==> config.mk <==
export PLATFORM = ihp-sg13g2
export DESIGN_NAME = control_sequencer_flat
export DESIGN_NICKNAME = d
export VERILOG_FILES = /design/src/rtl/control_sequencer_if.sv /design/src/rtl/control_sequencer.sv /design/src/flat_wrapper.sv
export SDC_FILE = /design/constraint.sdc
export NUM_CORES = 1
export LEC_CHECK = 0
export BUFFER_PORTS_ARGS = -buffer_cell sg13g2_buf_4
export CAP_MARGIN = 0
export CORE_AREA = 25 25 88 91
export CTS_BUF_LIST = sg13g2_buf_8 sg13g2_buf_16
export CTS_CLUSTER_DIAMETER = 100
export DETAILED_ROUTE_END_ITERATION = 7
export DIE_AREA = 0 0 113 116
export HOLD_SLACK_MARGIN = 0.05
export PLACE_DENSITY = 0.64
export SLEW_MARGIN = 20
export SYNTH_ARGS = -nofsm -noshare
export SYNTH_HDL_FRONTEND = slang
export SYNTH_SLANG_ARGS = --single-unit
export TNS_END_PERCENT = 100
==> constraint.sdc <==
create_clock -name clock -period 2.41 [get_ports clock]
set_input_delay 0.482 -clock clock [delete_from_list [all_inputs] [get_ports clock]]
set_output_delay 0.482 -clock clock [all_outputs]
set_load 0.02 [all_outputs]
==> src/rtl/control_sequencer_if.sv <==
// Bundle between the control sequencer and the datapath: instruction/halt inputs,
// datapath strobes, register-select lines, ALU select and run status.
interface control_sequencer_if;
  logic [31:0] IR;
  logic        stop;
  logic        PCout, PCin, MARin, IncPC, read, MDRin, MDRout, IRin, Yin;
  logic        Zlowin, Zhighin, Zlowout, Zhighout, LOin, HIin;
  logic        Gra, Grb, Grc, Rin, Rout;
  logic [4:0]  ALU;
  logic        run;

  modport master (
    input  IR, stop,
    output PCout, PCin, MARin, IncPC, read, MDRin, MDRout, IRin, Yin,
           Zlowin, Zhighin, Zlowout, Zhighout, LOin, HIin,
           Gra, Grb, Grc, Rin, Rout, ALU, run
  );

  modport slave (
    output IR, stop,
    input  PCout, PCin, MARin, IncPC, read, MDRin, MDRout, IRin, Yin,
           Zlowin, Zhighin, Zlowout, Zhighout, LOin, HIin,
           Gra, Grb, Grc, Rin, Rout, ALU, run
  );
endinterface

==> src/rtl/control_sequencer.sv <==
// Moore control sequencer for a register/ALU datapath (fetch T0-T2, execute T3-T6).
// Define CTRL_MULDIV_EN to enable the MUL/DIV sequence; otherwise those opcodes act as NOP.
//
// state   | meaning
// RESET   | held by clear, all outputs 0
// T0      | PC to MAR, increment PC; stop sampled here
// T1      | memory read into MDR, PC updated
// T2      | MDR to IR
// T3      | first execute step (operand to Y)
// T4      | ALU operation
// T5      | result write-back (LO for MUL/DIV)
// T6      | HI write-back, MUL/DIV only
// HALT    | absorbing, left only via clear
module control_sequencer (
  input logic                  clock,
  input logic                  clear,
  control_sequencer_if.master  bus
);

  typedef enum logic [3:0] {
    S_RESET, S_T0, S_T1, S_T2, S_T3, S_T4, S_T5, S_T6, S_HALT
  } state_t;

  typedef enum logic [1:0] {K_ALU3, K_MULDIV, K_NOP, K_HALT} kind_t;

  typedef struct packed {
    logic PCout, PCin, MARin, IncPC, read, MDRin, MDRout, IRin, Yin;
    logic Zlowin, Zhighin, Zlowout, Zhighout, LOin, HIin;
    logic Gra, Grb, Grc, Rin, Rout;
    logic [4:0] ALU;
  } strobes_t;

  state_t   state;
  strobes_t strb;
  strobes_t t3;
  strobes_t outs;
  kind_t    kind;
  logic [4:0] alu_code;
  logic [4:0] opcode;

  assign opcode = bus.IR[31:27];

  always_comb begin
    kind     = K_NOP;
    alu_code = 5'b00000;
    case (opcode)
      5'b00011: begin kind = K_ALU3;   alu_code = 5'b00000; end
      5'b00100: begin kind = K_ALU3;   alu_code = 5'b00001; end
      5'b00101: begin kind = K_ALU3;   alu_code = 5'b00100; end
      5'b00110: begin kind = K_ALU3;   alu_code = 5'b00101; end
`ifdef CTRL_MULDIV_EN
      5'b01111: begin kind = K_MULDIV; alu_code = 5'b00010; end
      5'b10000: begin kind = K_MULDIV; alu_code = 5'b00011; end
`endif
      5'b11011: kind = K_HALT;
      default:  kind = K_NOP;
    endcase
  end

  function automatic strobes_t t0_strobes();
    strobes_t s;
    s        = '0;
    s.PCout  = 1'b1;
    s.MARin  = 1'b1;
    s.IncPC  = 1'b1;
    s.Zlowin = 1'b1;
    return s;
  endfunction

  // Strobes are registered alongside the state: each branch loads those of the state being entered.
  always_ff @(posedge clock) begin
    if (!clear) begin
      state <= S_RESET;
      strb  <= '0;
    end else begin
      strb <= '0;
      case (state)
        S_RESET: begin state <= S_T0; strb <= t0_strobes(); end
        S_T0: begin
          if (bus.stop) begin
            state <= S_HALT;
          end else begin
            state        <= S_T1;
            strb.Zlowout <= 1'b1;
            strb.PCin    <= 1'b1;
            strb.read    <= 1'b1;
            strb.MDRin   <= 1'b1;
          end
        end
        S_T1: begin state <= S_T2; strb.MDRout <= 1'b1; strb.IRin <= 1'b1; end
        S_T2: state <= S_T3;
        S_T3: begin
          case (kind)
            K_ALU3: begin
              state <= S_T4; strb.Grc <= 1'b1; strb.Rout <= 1'b1;
              strb.Zlowin <= 1'b1; strb.ALU <= alu_code;
            end
            K_MULDIV: begin
              state <= S_T4; strb.Grb <= 1'b1; strb.Rout <= 1'b1;
              strb.Zlowin <= 1'b1; strb.Zhighin <= 1'b1; strb.ALU <= alu_code;
            end
            K_HALT:  state <= S_HALT;
            default: begin state <= S_T0; strb <= t0_strobes(); end
          endcase
        end
        S_T4: begin
          state        <= S_T5;
          strb.Zlowout <= 1'b1;
          if (kind == K_MULDIV) begin
            strb.LOin <= 1'b1;
          end else begin
            strb.Gra <= 1'b1;
            strb.Rin <= 1'b1;
          end
        end
        S_T5: begin
          if (kind == K_MULDIV) begin
            state <= S_T6; strb.Zhighout <= 1'b1; strb.HIin <= 1'b1;
          end else begin
            state <= S_T0; strb <= t0_strobes();
          end
        end
        S_T6:    begin state <= S_T0; strb <= t0_strobes(); end
        S_HALT:  state <= S_HALT;
        default: state <= S_RESET;
      endcase
    end
  end

  // IR is only loaded at the T2->T3 edge, so T3 strobes are decoded from the live IR.
  always_comb begin
    t3 = '0;
    if (state == S_T3) begin
      if (kind == K_ALU3) begin
        t3.Grb = 1'b1; t3.Rout = 1'b1; t3.Yin = 1'b1;
      end else if (kind == K_MULDIV) begin
        t3.Gra = 1'b1; t3.Rout = 1'b1; t3.Yin = 1'b1;
      end
    end
    outs = strobes_t'(strb | t3);
  end

  assign bus.PCout   = outs.PCout;
  assign bus.PCin    = outs.PCin;
  assign bus.MARin   = outs.MARin;
  assign bus.IncPC   = outs.IncPC;
  assign bus.read    = outs.read;
  assign bus.MDRin   = outs.MDRin;
  assign bus.MDRout  = outs.MDRout;
  assign bus.IRin    = outs.IRin;
  assign bus.Yin     = outs.Yin;
  assign bus.Zlowin  = outs.Zlowin;
  assign bus.Zlowout = outs.Zlowout;
  assign bus.Gra     = outs.Gra;
  assign bus.Grb     = outs.Grb;
  assign bus.Grc     = outs.Grc;
  assign bus.Rin     = outs.Rin;
  assign bus.Rout    = outs.Rout;
  assign bus.ALU     = outs.ALU;
  assign bus.run     = (state != S_RESET) && (state != S_HALT);

`ifdef CTRL_MULDIV_EN
  assign bus.Zhighin  = outs.Zhighin;
  assign bus.Zhighout = outs.Zhighout;
  assign bus.LOin     = outs.LOin;
  assign bus.HIin     = outs.HIin;
  logic unused_bits;
  assign unused_bits = ^bus.IR[26:0];
`else
  assign bus.Zhighin  = 1'b0;
  assign bus.Zhighout = 1'b0;
  assign bus.LOin     = 1'b0;
  assign bus.HIin     = 1'b0;
  logic unused_bits;
  assign unused_bits = ^{bus.IR[26:0], outs.Zhighin, outs.Zhighout, outs.LOin, outs.HIin};
`endif

endmodule

==> src/flat_wrapper.sv <==
// flat-port wrapper written by rule: the top's interface ports become plain ports
module control_sequencer_flat 
  (clock, clear, bus_IR, bus_stop, bus_PCout, bus_PCin, bus_MARin, bus_IncPC, bus_read, bus_MDRin, bus_MDRout, bus_IRin, bus_Yin, bus_Zlowin, bus_Zhighin, bus_Zlowout, bus_Zhighout, bus_LOin, bus_HIin, bus_Gra, bus_Grb, bus_Grc, bus_Rin, bus_Rout, bus_ALU, bus_run);
  control_sequencer_if bus_i ();
  input logic clock;
  input logic clear;
  input wire logic [$bits(bus_i.IR)-1:0] bus_IR;
  input wire logic [$bits(bus_i.stop)-1:0] bus_stop;
  output wire logic [$bits(bus_i.PCout)-1:0] bus_PCout;
  output wire logic [$bits(bus_i.PCin)-1:0] bus_PCin;
  output wire logic [$bits(bus_i.MARin)-1:0] bus_MARin;
  output wire logic [$bits(bus_i.IncPC)-1:0] bus_IncPC;
  output wire logic [$bits(bus_i.read)-1:0] bus_read;
  output wire logic [$bits(bus_i.MDRin)-1:0] bus_MDRin;
  output wire logic [$bits(bus_i.MDRout)-1:0] bus_MDRout;
  output wire logic [$bits(bus_i.IRin)-1:0] bus_IRin;
  output wire logic [$bits(bus_i.Yin)-1:0] bus_Yin;
  output wire logic [$bits(bus_i.Zlowin)-1:0] bus_Zlowin;
  output wire logic [$bits(bus_i.Zhighin)-1:0] bus_Zhighin;
  output wire logic [$bits(bus_i.Zlowout)-1:0] bus_Zlowout;
  output wire logic [$bits(bus_i.Zhighout)-1:0] bus_Zhighout;
  output wire logic [$bits(bus_i.LOin)-1:0] bus_LOin;
  output wire logic [$bits(bus_i.HIin)-1:0] bus_HIin;
  output wire logic [$bits(bus_i.Gra)-1:0] bus_Gra;
  output wire logic [$bits(bus_i.Grb)-1:0] bus_Grb;
  output wire logic [$bits(bus_i.Grc)-1:0] bus_Grc;
  output wire logic [$bits(bus_i.Rin)-1:0] bus_Rin;
  output wire logic [$bits(bus_i.Rout)-1:0] bus_Rout;
  output wire logic [$bits(bus_i.ALU)-1:0] bus_ALU;
  output wire logic [$bits(bus_i.run)-1:0] bus_run;
  assign bus_i.IR = bus_IR;
  assign bus_i.stop = bus_stop;
  assign bus_PCout = bus_i.PCout;
  assign bus_PCin = bus_i.PCin;
  assign bus_MARin = bus_i.MARin;
  assign bus_IncPC = bus_i.IncPC;
  assign bus_read = bus_i.read;
  assign bus_MDRin = bus_i.MDRin;
  assign bus_MDRout = bus_i.MDRout;
  assign bus_IRin = bus_i.IRin;
  assign bus_Yin = bus_i.Yin;
  assign bus_Zlowin = bus_i.Zlowin;
  assign bus_Zhighin = bus_i.Zhighin;
  assign bus_Zlowout = bus_i.Zlowout;
  assign bus_Zhighout = bus_i.Zhighout;
  assign bus_LOin = bus_i.LOin;
  assign bus_HIin = bus_i.HIin;
  assign bus_Gra = bus_i.Gra;
  assign bus_Grb = bus_i.Grb;
  assign bus_Grc = bus_i.Grc;
  assign bus_Rin = bus_i.Rin;
  assign bus_Rout = bus_i.Rout;
  assign bus_ALU = bus_i.ALU;
  assign bus_run = bus_i.run;
  control_sequencer u_core (.clock(clock), .clear(clear), .bus(bus_i));
endmodule
==> Yosys cells after proc, flatten, opt, wreduce, memory -nomap -nowiden <==
Index checks and enable logic that the tools add are counted.
{ "op_classes": {"eq_ne": 16, "n_mux": 26, "bitwise_logic": 1, "n_reduce_logical": 12} }
{ "op_table": {"columns": ["op", "count"], "rows": [
  ["one-hot mux 4 bit (8 select lines)", 1],
  ["bitwise OR 25 x 17 -> 25 bit", 1],
  ["one-hot mux 2 bit (3 select lines)", 3],
  ["one-hot mux 3 bit (3 select lines)", 2],
  ["equality test 4 x 3 -> 1 bit (second input constant)", 4],
  ["equality test 5 x 3 -> 1 bit (second input constant)", 3],
  ["two-way mux 12 bit", 1],
  ["two-way mux 9 bit", 1],
  ["one-hot mux 1 bit (3 select lines)", 3],
  ["equality test 4 x 2 -> 1 bit (second input constant)", 2],
  ["two-way mux 1 bit", 8],
  ["one-hot mux 4 bit (2 select lines)", 1],
  ["two-way mux 6 bit", 1],
  ["AND reduction 2 bit", 3],
  ["equality test 5 x 2 -> 1 bit (second input constant)", 1],
  ["equality test 5 bit (second input constant)", 1],
  ["equality test 4 x 1 -> 1 bit (second input constant)", 1],
  ["equality test 4 bit (second input constant)", 1],
  ["logical NOT 4 bit", 1],
  ["two-way mux 2 bit", 2],
  ["two-way mux 4 bit", 1],
  ["!= test 4 bit (second input constant)", 1],
  ["one-hot mux 2 bit (2 select lines)", 1],
  ["nonzero test 4 bit", 1],
  ["9 further kinds", 10]
]} }
{ "totals": {"register_bits": 27, "out_inout_bits": 26} }

==> Longest topological paths before layout <==
Gate-level depths: netlist of run 1.
{ "depth": {"depth_word": 8, "ltp_mapped": 5, "ltp_nobuf": 4} }

==> Worst setup path after synthesis of run 1 <==
OpenSTA, ideal clock, no wires.
{ "synth_path": {"kind": "input-to-output", "start": "in bus_IR[28]", "end": "out bus_Yin", "arrival_time_ns": 1.032, "setup_slack_ns": 0.896, "stages": 5, "path_cell_list": "nand2_1 > xnor2_1 > and2_1 > and2_1 > buf_1"} }
{ "synth_via": {"elab_chain_len": 8} }
{ "synth_lines": {"columns": ["item", "line", "source"], "rows": [
  ["start: declaration", "flat_wrapper.sv:7", "input wire logic [$bits(bus_i.IR)-1:0] bus_IR;"],
  ["equality test 5 x 2 -> 1 bit / equality test 5 x 3 -> 1 bit (equally long branches)", "control_sequencer.sv:46", "case (opcode)"],
  ["OR reduction 4 bit (no line)", null, null],
  ["one-hot mux 2 bit (2 select lines) (*)", "control_sequencer.sv:46", null],
  ["equality test 2 x 1 -> 1 bit", "control_sequencer.sv:136", "end else if (kind == K_MULDIV) begin"],
  ["two-way mux 1 bit", "control_sequencer.sv:136", null],
  ["two-way mux 1 bit (*)", "control_sequencer.sv:134", "if (kind == K_ALU3) begin"],
  ["two-way mux 1 bit (*)", "control_sequencer.sv:133", "if (state == S_T3) begin"],
  ["bitwise OR 25 x 17 -> 25 bit (*)", "control_sequencer.sv:140", "outs = strobes_t'(strb | t3);"],
  ["end: declaration", "flat_wrapper.sv:17", "output wire logic [$bits(bus_i.Yin)-1:0] bus_Yin;"]
]} }
Mark *: on every way between the ends. The rest lies on a longest branch, timed or not.

==> Worst setup path after layout of run 1 <==
{ "layout_path": {"start": "in bus_IR[28]", "end": "out bus_Grb"} }
{ "layout_via": {"elab_chain_len": 7} }
{ "layout_lines": {"columns": ["item", "line", "source"], "rows": [
  ["equality test 5 x 2 -> 1 bit / equality test 5 x 3 -> 1 bit (equally long branches)", "control_sequencer.sv:46", null],
  ["OR reduction 4 bit (no line)", null, null],
  ["one-hot mux 2 bit (2 select lines) (*)", "control_sequencer.sv:46", null],
  ["logical NOT 2 bit (*)", "control_sequencer.sv:134", null],
  ["two-way mux 1 bit (*)", "control_sequencer.sv:134", null],
  ["two-way mux 2 bit (*)", "control_sequencer.sv:133", null],
  ["bitwise OR 25 x 17 -> 25 bit (*)", "control_sequencer.sv:140", null],
  ["end: declaration", "flat_wrapper.sv:25", "output wire logic [$bits(bus_i.Grb)-1:0] bus_Grb;"]
]} }
Marked as above.

==> results of run 1 <==
-- through the flow --
stage | power [mW] | util | area, sq um | worst slack (ps) | instances
final | 0.519 | 0.420 | 1690 | 834 | 109
after global routing | 0.539 | 0.420 | 1690 | 745 | 109
after CTS | 0.524 | 0.420 | 1690 | 830 | 109
after detailed placement | 0.379 | 0.401 | 1610 | 833 | 105
after global placement | 0.378 | 0.401 | 1610 | 837 | 105
after floorplan | 0.351 | - | 1330 | 896 | 93
-- layout by cell type, fill, tap and decap left out, types with 2 or more instances in the layout --
master and instances:
inv_1 2, nor2b_1 4, tielo 7, a221oi_1 2
nand4_1 4, a21oi_1 3, and3_1 2, buf_4 26
buf_8 3, tiehi 13, nand2_1 6, dfrbpq_1 13
nor2_1 9, xnor2_1 2, and2_1 2
-- worst max-delay path by stage --
stage | startpoint | endpoint | slack, ps | cells past startpoint
floorplan | bus_IR[28] | bus_Yin | 900 | 5
global placement | bus_IR[28] | bus_Grb | 840 | 6
detailed placement | bus_IR[28] | bus_Grb | 830 | 6
CTS | bus_IR[28] | bus_Grb | 830 | 6
global route | bus_IR[27] | bus_Grb | 740 | 6
finish | bus_IR[28] | bus_Grb | 830 | 6
-- registers in the layout (all words and copies together), names as in the netlist --
register and cells:
u_core.state 4, u_core.strb 9
-- kinds of logic (layout without fill, tap and decap cells) --
family	Yosys count	in the layout
buf+inv	16	32
other cells	2	20
simple gates	34	34
xor+xnor	2	2
compound gates	8	8
flops	13	13
-- power by group --
| group | switching, mW | total [mW] | internal, mW |
|---|---|---|---|
| clock | 0.0497 | 0.143 | 0.0930 |
| combinational | 0.0348 | 0.0633 | 0.0284 |
| sequential | 0.00705 | 0.313 | 0.306 |
| total | 0.0916 | 0.519 | 0.427 |
-- worst register-to-register path, stage delays in order, from the launching register on --
cell	delay, ps
dfrbpq_1	260
inv_4	70
nor4_2	290
nand4_1	200
nor2_1	80
-- routing by layer --
metal / part of all wire / vias up
Metal1: - / 299
Metal2: 0.49 / 232
Metal3: 0.51 / 0
Metal4: 0 / 0
Metal5: 0 / -
-- cell type report --
class / count / area, sq um / area share
clock inverter: 1 / 5.44 / 0.00323
timing repair buffer: 26 / 377 / 0.224
tie: 20 / 145 / 0.0861
inverter: 2 / 16.3 / 0.00969
clock buffer: 3 / 70.8 / 0.0420
sequential: 13 / 637 / 0.378
multi-input combinational: 44 / 434 / 0.257
==> impl_metrics.toml, run 1 <==
[placed_design]
gp_congestion = 0.542
dp.final_hpwl_um = 2160
port_buffers = 26

[drt]
drcViolationCount = 0
avgRoutedWirePerCell_um = 23.2
routed_wl_um = 2530
dr.first_iter.drc_count = 39
wl_metal2_um = 1230
wl_metal3_um = 1300
vias_per_cell = 4.87
vias = 531
final_antenna_net_count = 0
wl_metal4_um = 0
dr.pass1.iters = 3

[floorplan]
rows = 17
ios = 61
dieArea_sq_um = 13100
die_w_um = 113
core_area_sq_um = 4010
n_tap_cell = 0
dieHeight_um = 116
start_util = 0.300

[grt]
use_metal4 = 0
antenna_found_initial = 0
grt_pass1_vias = 556
metal2_usage = 0.0654
track_usage = 0.0286
metal3_usage = 0.0501
grt_overflow_total = 0
grt_first_pass_wirelength_um = 3860
grt_start_max_net_pins = 9
grt-busiest-layer = "Metal2"

[synth]
synth_compound_area_frac = 0.0739
yosys-top-cells-count = "14 x buf_1, 13 x dfrbpq_1, 9 x nor2_1"
synth.most_common_cell = "buf_1"
synthCells = 75
yosys_register_bits = 13
synth-simple-area-share = 0.262
ys_seq_area_frac = 0.529
post_synth.cell_area_avg_sq_um = 16.0
yosysTopAreaCellShare = 0.529
yosys.area.top_type = "dfrbpq_1"
synthDistinctLibCells = 25
synth-xor-area-share = 0.0241
synth.area.top_cells = "dfrbpq_1 53%, buf_1 8.4%, nor2_1 5.4%, nand2_1 3.6%, nand4_1 3.6%"
synth_area_sq_um = 1200
yosys_warnings = 1
synth_ff_type = "dfrbpq_1"
synth_mux_area_frac = 0
synth_comb_area_leader = "simple AND/OR/NAND/NOR gates"

[critical_path]
r2r_start = "u_core.state[2]$_SDFF_PN0_"
critPathMaxStageDelay_ps = 150
reg2reg_slack_ps = 1400
r2r_end = "u_core.strb[2]$_SDFF_PN0_"
crit_family = "simple AND/OR/NAND/NOR gates"
path_buf_inv = 2
critPathCaptureType = "output pin"
cp.required_ps = 1930
crit_chain = "buf_4 -> nand2_1 -> xnor2_1 -> and2_1 -> and2_1 -> buf_4"
crit_type = "primary input to output pin"
start_kind = "primary input"
path_max_fanout = 4
arrival_ps = 1090
r2r_cells = 4
slowest_stage = "and2_1"

[timing]
fin_crit_sh = 0.654
min_period_ps = 1580
finalHoldViolCount = 0
drv_fanout = 0
finalClockSkew_ps = 1.65
slew_headroom = 0.884
rsz0062_at_grt = "no"
setup_tns_ps = 0
max_freq_mhz = 634
worst_pin_slew_ps = 292
report.final.slew_viol_count = 0
setup_viol = 0
whs_ps = 365

[power]
peakVddDrop_mv = 1.39
leakage_nw = 154
power_density_nw_per_um2 = 308

[job]
maxCapViolCount = 0

[hold_path]
whs_endpoint = "u_core.strb[23]$_SDFF_PN0_"
hold_class = "flip-flop to flip-flop"
holdCritStartpoint = "u_core.state[2]$_SDFF_PN0_"
holdPathStages = 1

[final_layout]
insertedDiodeCount = 0
fin_nets = 145
fillerInstances = 262
area_delta_synth_final_pct = 40.1
drive_above_1_share = 0.284

[cts]
clk_pin_slew_ps = 30
clock_latency_ps = 130
cts_tree = "done"
h-tree-depth = 1
cts_buffer_depth = 2
ctsResizeCount = 0
cts_buffers = 3
cts_setup_buffers = 0
cts_root_buffer = "buf_8"
hold_buffers = 0
cts.sinks = 13

[outcome]
outcome = "completed"
Power figures use the tool's default switching activity.
==> run 2, diff against run 1 <==
==> constraint.sdc (replaced) <==
create_clock -name clock -period 1.5 [get_ports clock]
set_input_delay 0.3 -clock clock [delete_from_list [all_inputs] [get_ports clock]]
set_output_delay 0.3 -clock clock [all_outputs]
set_load 0.02 [all_outputs]
==> run 2 against run 1 <==
Net effect:
- critical path depth unchanged
- clock skew decreased by 1.2 ps
- core utilization increased by 0.18 points
- worst setup slack got worse by 540 ps
- first-iteration DRC count decreased by 36%
- global-route usage about the same
- critical path type unchanged
==> impl_metrics.toml, run 2 (synthesis results as in run 1) <==
[cts]
hold_buffers = 0
ctsResizeCount = 0
cts_buffers = 3
cts_setup_buffers = 0
cts_tree = "done"
cts_root_buffer = "buf_8"
cts.sinks = 13
clock_latency_ps = 130
cts_buffer_depth = 2
h-tree-depth = 1
clk_pin_slew_ps = 30

[drt]
dr.pass1.iters = 4
routed_wl_um = 2500
final_antenna_net_count = 0
vias = 517
avgRoutedWirePerCell_um = 22.7
drcViolationCount = 0
vias_per_cell = 4.70
dr.first_iter.drc_count = 25

[floorplan]
start_util = 0.300
dieArea_sq_um = 13100
ios = 61
core_area_sq_um = 4010
die_w_um = 113
dieHeight_um = 116
n_tap_cell = 0
rows = 17

[final_layout]
regMostFlops = "u_core.strb"
final_cells = 110
area_delta_synth_final_pct = 40.7
top_regs = "u_core.strb x9, u_core.state x4"
layout_commonest_cell = "buf_4"
insertedDiodeCount = 0
drive_above_1_share = 0.282
seqCellArea_sq_um = 637
layout_common_cells = "26 x buf_4, 13 x dfrbpq_1, 13 x tiehi"
fillerInstances = 256
fin_nets = 146
multiInputGateArea_sq_um = 434
largest_reg_flops = 9

[critical_path]
start_kind = "primary input"
crit_type = "primary input to output pin"
cp.required_ps = 1200
critPathCaptureType = "output pin"
path_max_fanout = 4
arrival_ps = 910

[grt]
grt_start_max_net_pins = 9
antenna_found_initial = 0
grt_overflow_total = 0
grt_pass1_vias = 560
grt_first_pass_wirelength_um = 3790
track_usage = 0.0281

[timing]
report.final.slew_viol_count = 0
fin_crit_sh = 0.806
finalClockSkew_ps = 0.497
min_period_ps = 1210
slew_headroom = 0.928
finalHoldViolCount = 0
drv_fanout = 0
setup_tns_ps = 0
setup_viol = 0
rsz0062_at_grt = "no"
max_freq_mhz = 827
worst_pin_slew_ps = 179

[placed_design]
port_buffers = 26
place_inst = 106
dp.final_hpwl_um = 2160
gp_congestion = 0.542

[power]
peakVddDrop_mv = 1.85
leakage_nw = 154
power_density_nw_per_um2 = 492

[hold_path]
hold_class = "primary input to flip-flop"

[job]
maxCapViolCount = 0

[outcome]
outcome = "completed"
==> run 2: cell types whose count changed in the layout (fill, tap and decap cells not counted), sizes merged <==
| cell | change |
|---|---|
| buf | +1 |
==> run 2: area by class of cell <==
type                            instances  share of cell area
Multi-Input combinational cell         44               0.256
Sequential cell                        13               0.376
Timing Repair Buffer                   27               0.227
Tie cell                               20              0.0857
Clock buffer                            3              0.0418
Clock inverter                          1             0.00322
Inverter                                2             0.00965
==> run 2: critical path, stage by stage <==
cell	delay, ps
buf_4	70
nand2_1	60
xnor2_1	100
and2_1	150
and2_1	120
buf_4	110
==> run 2: final timing paths <==
| check | cells after the start | slack (ps) | startpoint | to |
|---|---|---|---|---|
| worst max-delay path | 6 | 290 | bus_IR[28] | bus_Yin |
| worst min-delay path | 2 | 310 | bus_stop | u_core.strb[23]$_SDFF_PN0_ |
| worst max register to register | 5 | 490 | u_core.state[2]$_SDFF_PN0_ | u_core.strb[2]$_SDFF_PN0_ |
| worst min register to register | 1 | 350 | u_core.state[2]$_SDFF_PN0_ | u_core.strb[23]$_SDFF_PN0_ |
==> run 2: report_power, final <==
part           internal (mW)  switching, mW
clock                  0.149         0.0789
combinational         0.0458         0.0566
sequential             0.492         0.0113
==> run 2: per-layer routing <==
| layer | routed length [um] | vias up | GRT usage |
|---|---|---|---|
| Metal5 | 0 | - | 0 |
| Metal4 | 27 | 0 | 0 |
| Metal3 | 1270 | 6 | 0.0496 |
| Metal2 | 1200 | 212 | 0.0640 |
| Metal1 | - | 299 | - |
==> run 2: metrics by stage <==
step / worst slack [ps] / power [mW] / hold WS, ps / util / instance area (sq um)
3_3_place_gp: 296 / 0.607 / 345 / 0.403 / 1620
4_1_cts: 283 / 0.842 / 307 / 0.422 / 1690
3_5_place_dp: 286 / 0.609 / 340 / 0.403 / 1620
6_report: 291 / 0.834 / 311 / 0.422 / 1690
2_1_floorplan: 350 / 0.563 / 320 / - / 1330
5_1_grt: 180 / 0.869 / 304 / 0.422 / 1690
==> run 3, diff against run 2 <==
--- a/config.mk
+++ b/config.mk
@@ -13,7 +13,7 @@
 export DETAILED_ROUTE_END_ITERATION = 7
 export DIE_AREA = 0 0 113 116
 export HOLD_SLACK_MARGIN = 0.05
-export PLACE_DENSITY = 0.64
+export PLACE_DENSITY = 0.67
 export SLEW_MARGIN = 20
 export SYNTH_ARGS = -nofsm -noshare
 export SYNTH_HDL_FRONTEND = slang
==> constraint.sdc (replaced) <==
create_clock -name clock -period 1.1 [get_ports clock]
set_input_delay 0.22 -clock clock [delete_from_list [all_inputs] [get_ports clock]]
set_output_delay 0.22 -clock clock [all_outputs]
set_load 0.02 [all_outputs]
==> run 3 against run 2 <==
Net effect:
- core utilization increased by 0.91 points
- power increased by 37%
- clock skew about the same
- global-route usage about the same
- sequential cell count unchanged
- highest routed layer unchanged
- sequential share of layout area decreased by 0.47 points
- register-to-register slack got worse by 380 ps
- count of clock-buffer cells in the layout unchanged
- sequential power increased by 37%
- clock power increased by 36%
==> impl_metrics.toml, run 3 (synthesis results as in run 1) <==
[outcome]
outcome = "completed"

[final_layout]
utilization = 0.431
top_regs = "u_core.strb x9, u_core.state x4"
regMostFlops = "u_core.strb"
fillerInstances = 256
largest_reg_flops = 9
layout_commonest_cell = "buf_4"
drive_above_1_share = 0.307
final_area_sq_um = 1730
layout_common_cells = "26 x buf_4, 13 x tiehi, 10 x dfrbpq_1"
area_delta_synth_final_pct = 43.7
insertedDiodeCount = 0
fin_nets = 150

[hold_path]
hold_class = "primary input to flip-flop"

[grt]
grt_start_max_net_pins = 9
track_usage = 0.0284
antenna_found_initial = 0
grt_overflow_total = 0
grt_pass1_vias = 555
grt_first_pass_wirelength_um = 3880

[floorplan]
rows = 17
core_area_sq_um = 4010
dieHeight_um = 116
dieArea_sq_um = 13100
start_util = 0.300
n_tap_cell = 0
die_w_um = 113
ios = 61

[drt]
routed_wl_um = 2540
vias_per_cell = 4.93
wl_metal3_um = 1310
final_antenna_net_count = 0
dr.first_iter.drc_count = 34
drcViolationCount = 0
wl_metal2_um = 1220
highest_layer = "Metal4"
vias = 562
wl_metal4_um = 17
avgRoutedWirePerCell_um = 22.3
dr.pass1.iters = 4

[placed_design]
dp.final_hpwl_um = 2190
port_buffers = 26
placed_cell_area_sq_um = 1620
gp_congestion = 0.525

[cts]
cts_buffer_depth = 2
clk_pin_slew_ps = 30
clock_latency_ps = 130
cts.sinks = 13
h-tree-depth = 1
cts_tree = "done"
cts_buffers = 3
hold_buffers = 0
cts_root_buffer = "buf_8"

[critical_path]
path_common_cell = "buf_4"
slowest_stage = "and2_2"
path_max_fanout = 4
arrival_ps = 800
cp.required_ps = 880
start_kind = "primary input"
crit_chain = "buf_4 -> nand2_1 -> xnor2_1 -> and2_2 -> and2_1 -> buf_4"
critPathMaxStageDelay_ps = 130
crit_type = "primary input to output pin"
critPathCaptureType = "output pin"

[timing]
setup_viol = 0
finalClockSkew_ps = 0.569
setup_tns_ps = 0
report.final.slew_viol_count = 0
min_period_ps = 1020
worst_pin_slew_ps = 175
max_freq_mhz = 982
rsz0062_at_grt = "no"
finalHoldViolCount = 0
fin_crit_sh = 0.926
drv_fanout = 0
slew_headroom = 0.930

[job]
maxCapViolCount = 0

[power]
peakVddDrop_mv = 2.25
totalPowerFinal_mw = 1.14
power_density_nw_per_um2 = 659
leakage_nw = 152
[run 3: path summary, 6_finish.rpt]
check                                                 from                          to  slack (ps)  cells past startpoint
worst min register to register  u_core.state[2]$_SDFF_PN0_   u_core.strb[6]$_SDFF_PN0_         320                      2
worst max register to register  u_core.state[0]$_SDFF_PN0_   u_core.strb[2]$_SDFF_PN0_         110                      5
worst max-delay path                            bus_IR[27]                     bus_Yin          80                      6
worst min-delay path                              bus_stop  u_core.strb[23]$_SDFF_PN0_         230                      2
[run 3: area by class of cell]
cell class / count / area, sq um / area share
inverters: 2 / 16.3 / 0.00944
repair buffers: 31 / 414 / 0.239
flip-flops and latches: 13 / 642 / 0.371
tie cells: 20 / 145 / 0.0839
clock buffers: 3 / 70.8 / 0.0409
clock inverters: 1 / 5.44 / 0.00315
multi-input cells: 44 / 435 / 0.252
[run 3: worst max-delay path: cells and delay by family]
family                    cells  cell delay [ps]
and+or+nand+nor               3              290
buffers and inverters         2              190
xor gates and xnor gates      1              110
[run 3: routing by layer]
metal   global-route usage  vias to the layer above
Metal3              0.0493                        8
Metal5                   0                        -
Metal1                   -                      308
Metal4                   0                        0
Metal2              0.0658                      246
[run 3: report_power, final]
group,switching [mW],internal (mW)
sequential,0.0152,0.673
combinational,0.0773,0.0647
clock,0.106,0.204
[run 3: repair_timing]
item                       4_1_cts  5_1_grt
resized for setup                0        4
setup buffers                    0        3
setup endpoints to repair        0        3
[run 3: through the flow]
stage          setup WS (ps)  hold WS [ps]  std cells
6_report                81.7           232        114
5_1_grt                 9.01           231        114
4_1_cts                 19.2           227        111
3_5_place_dp            43.8           316        107
3_3_place_gp            57.3           311        107
2_1_floorplan           40.5           276         93
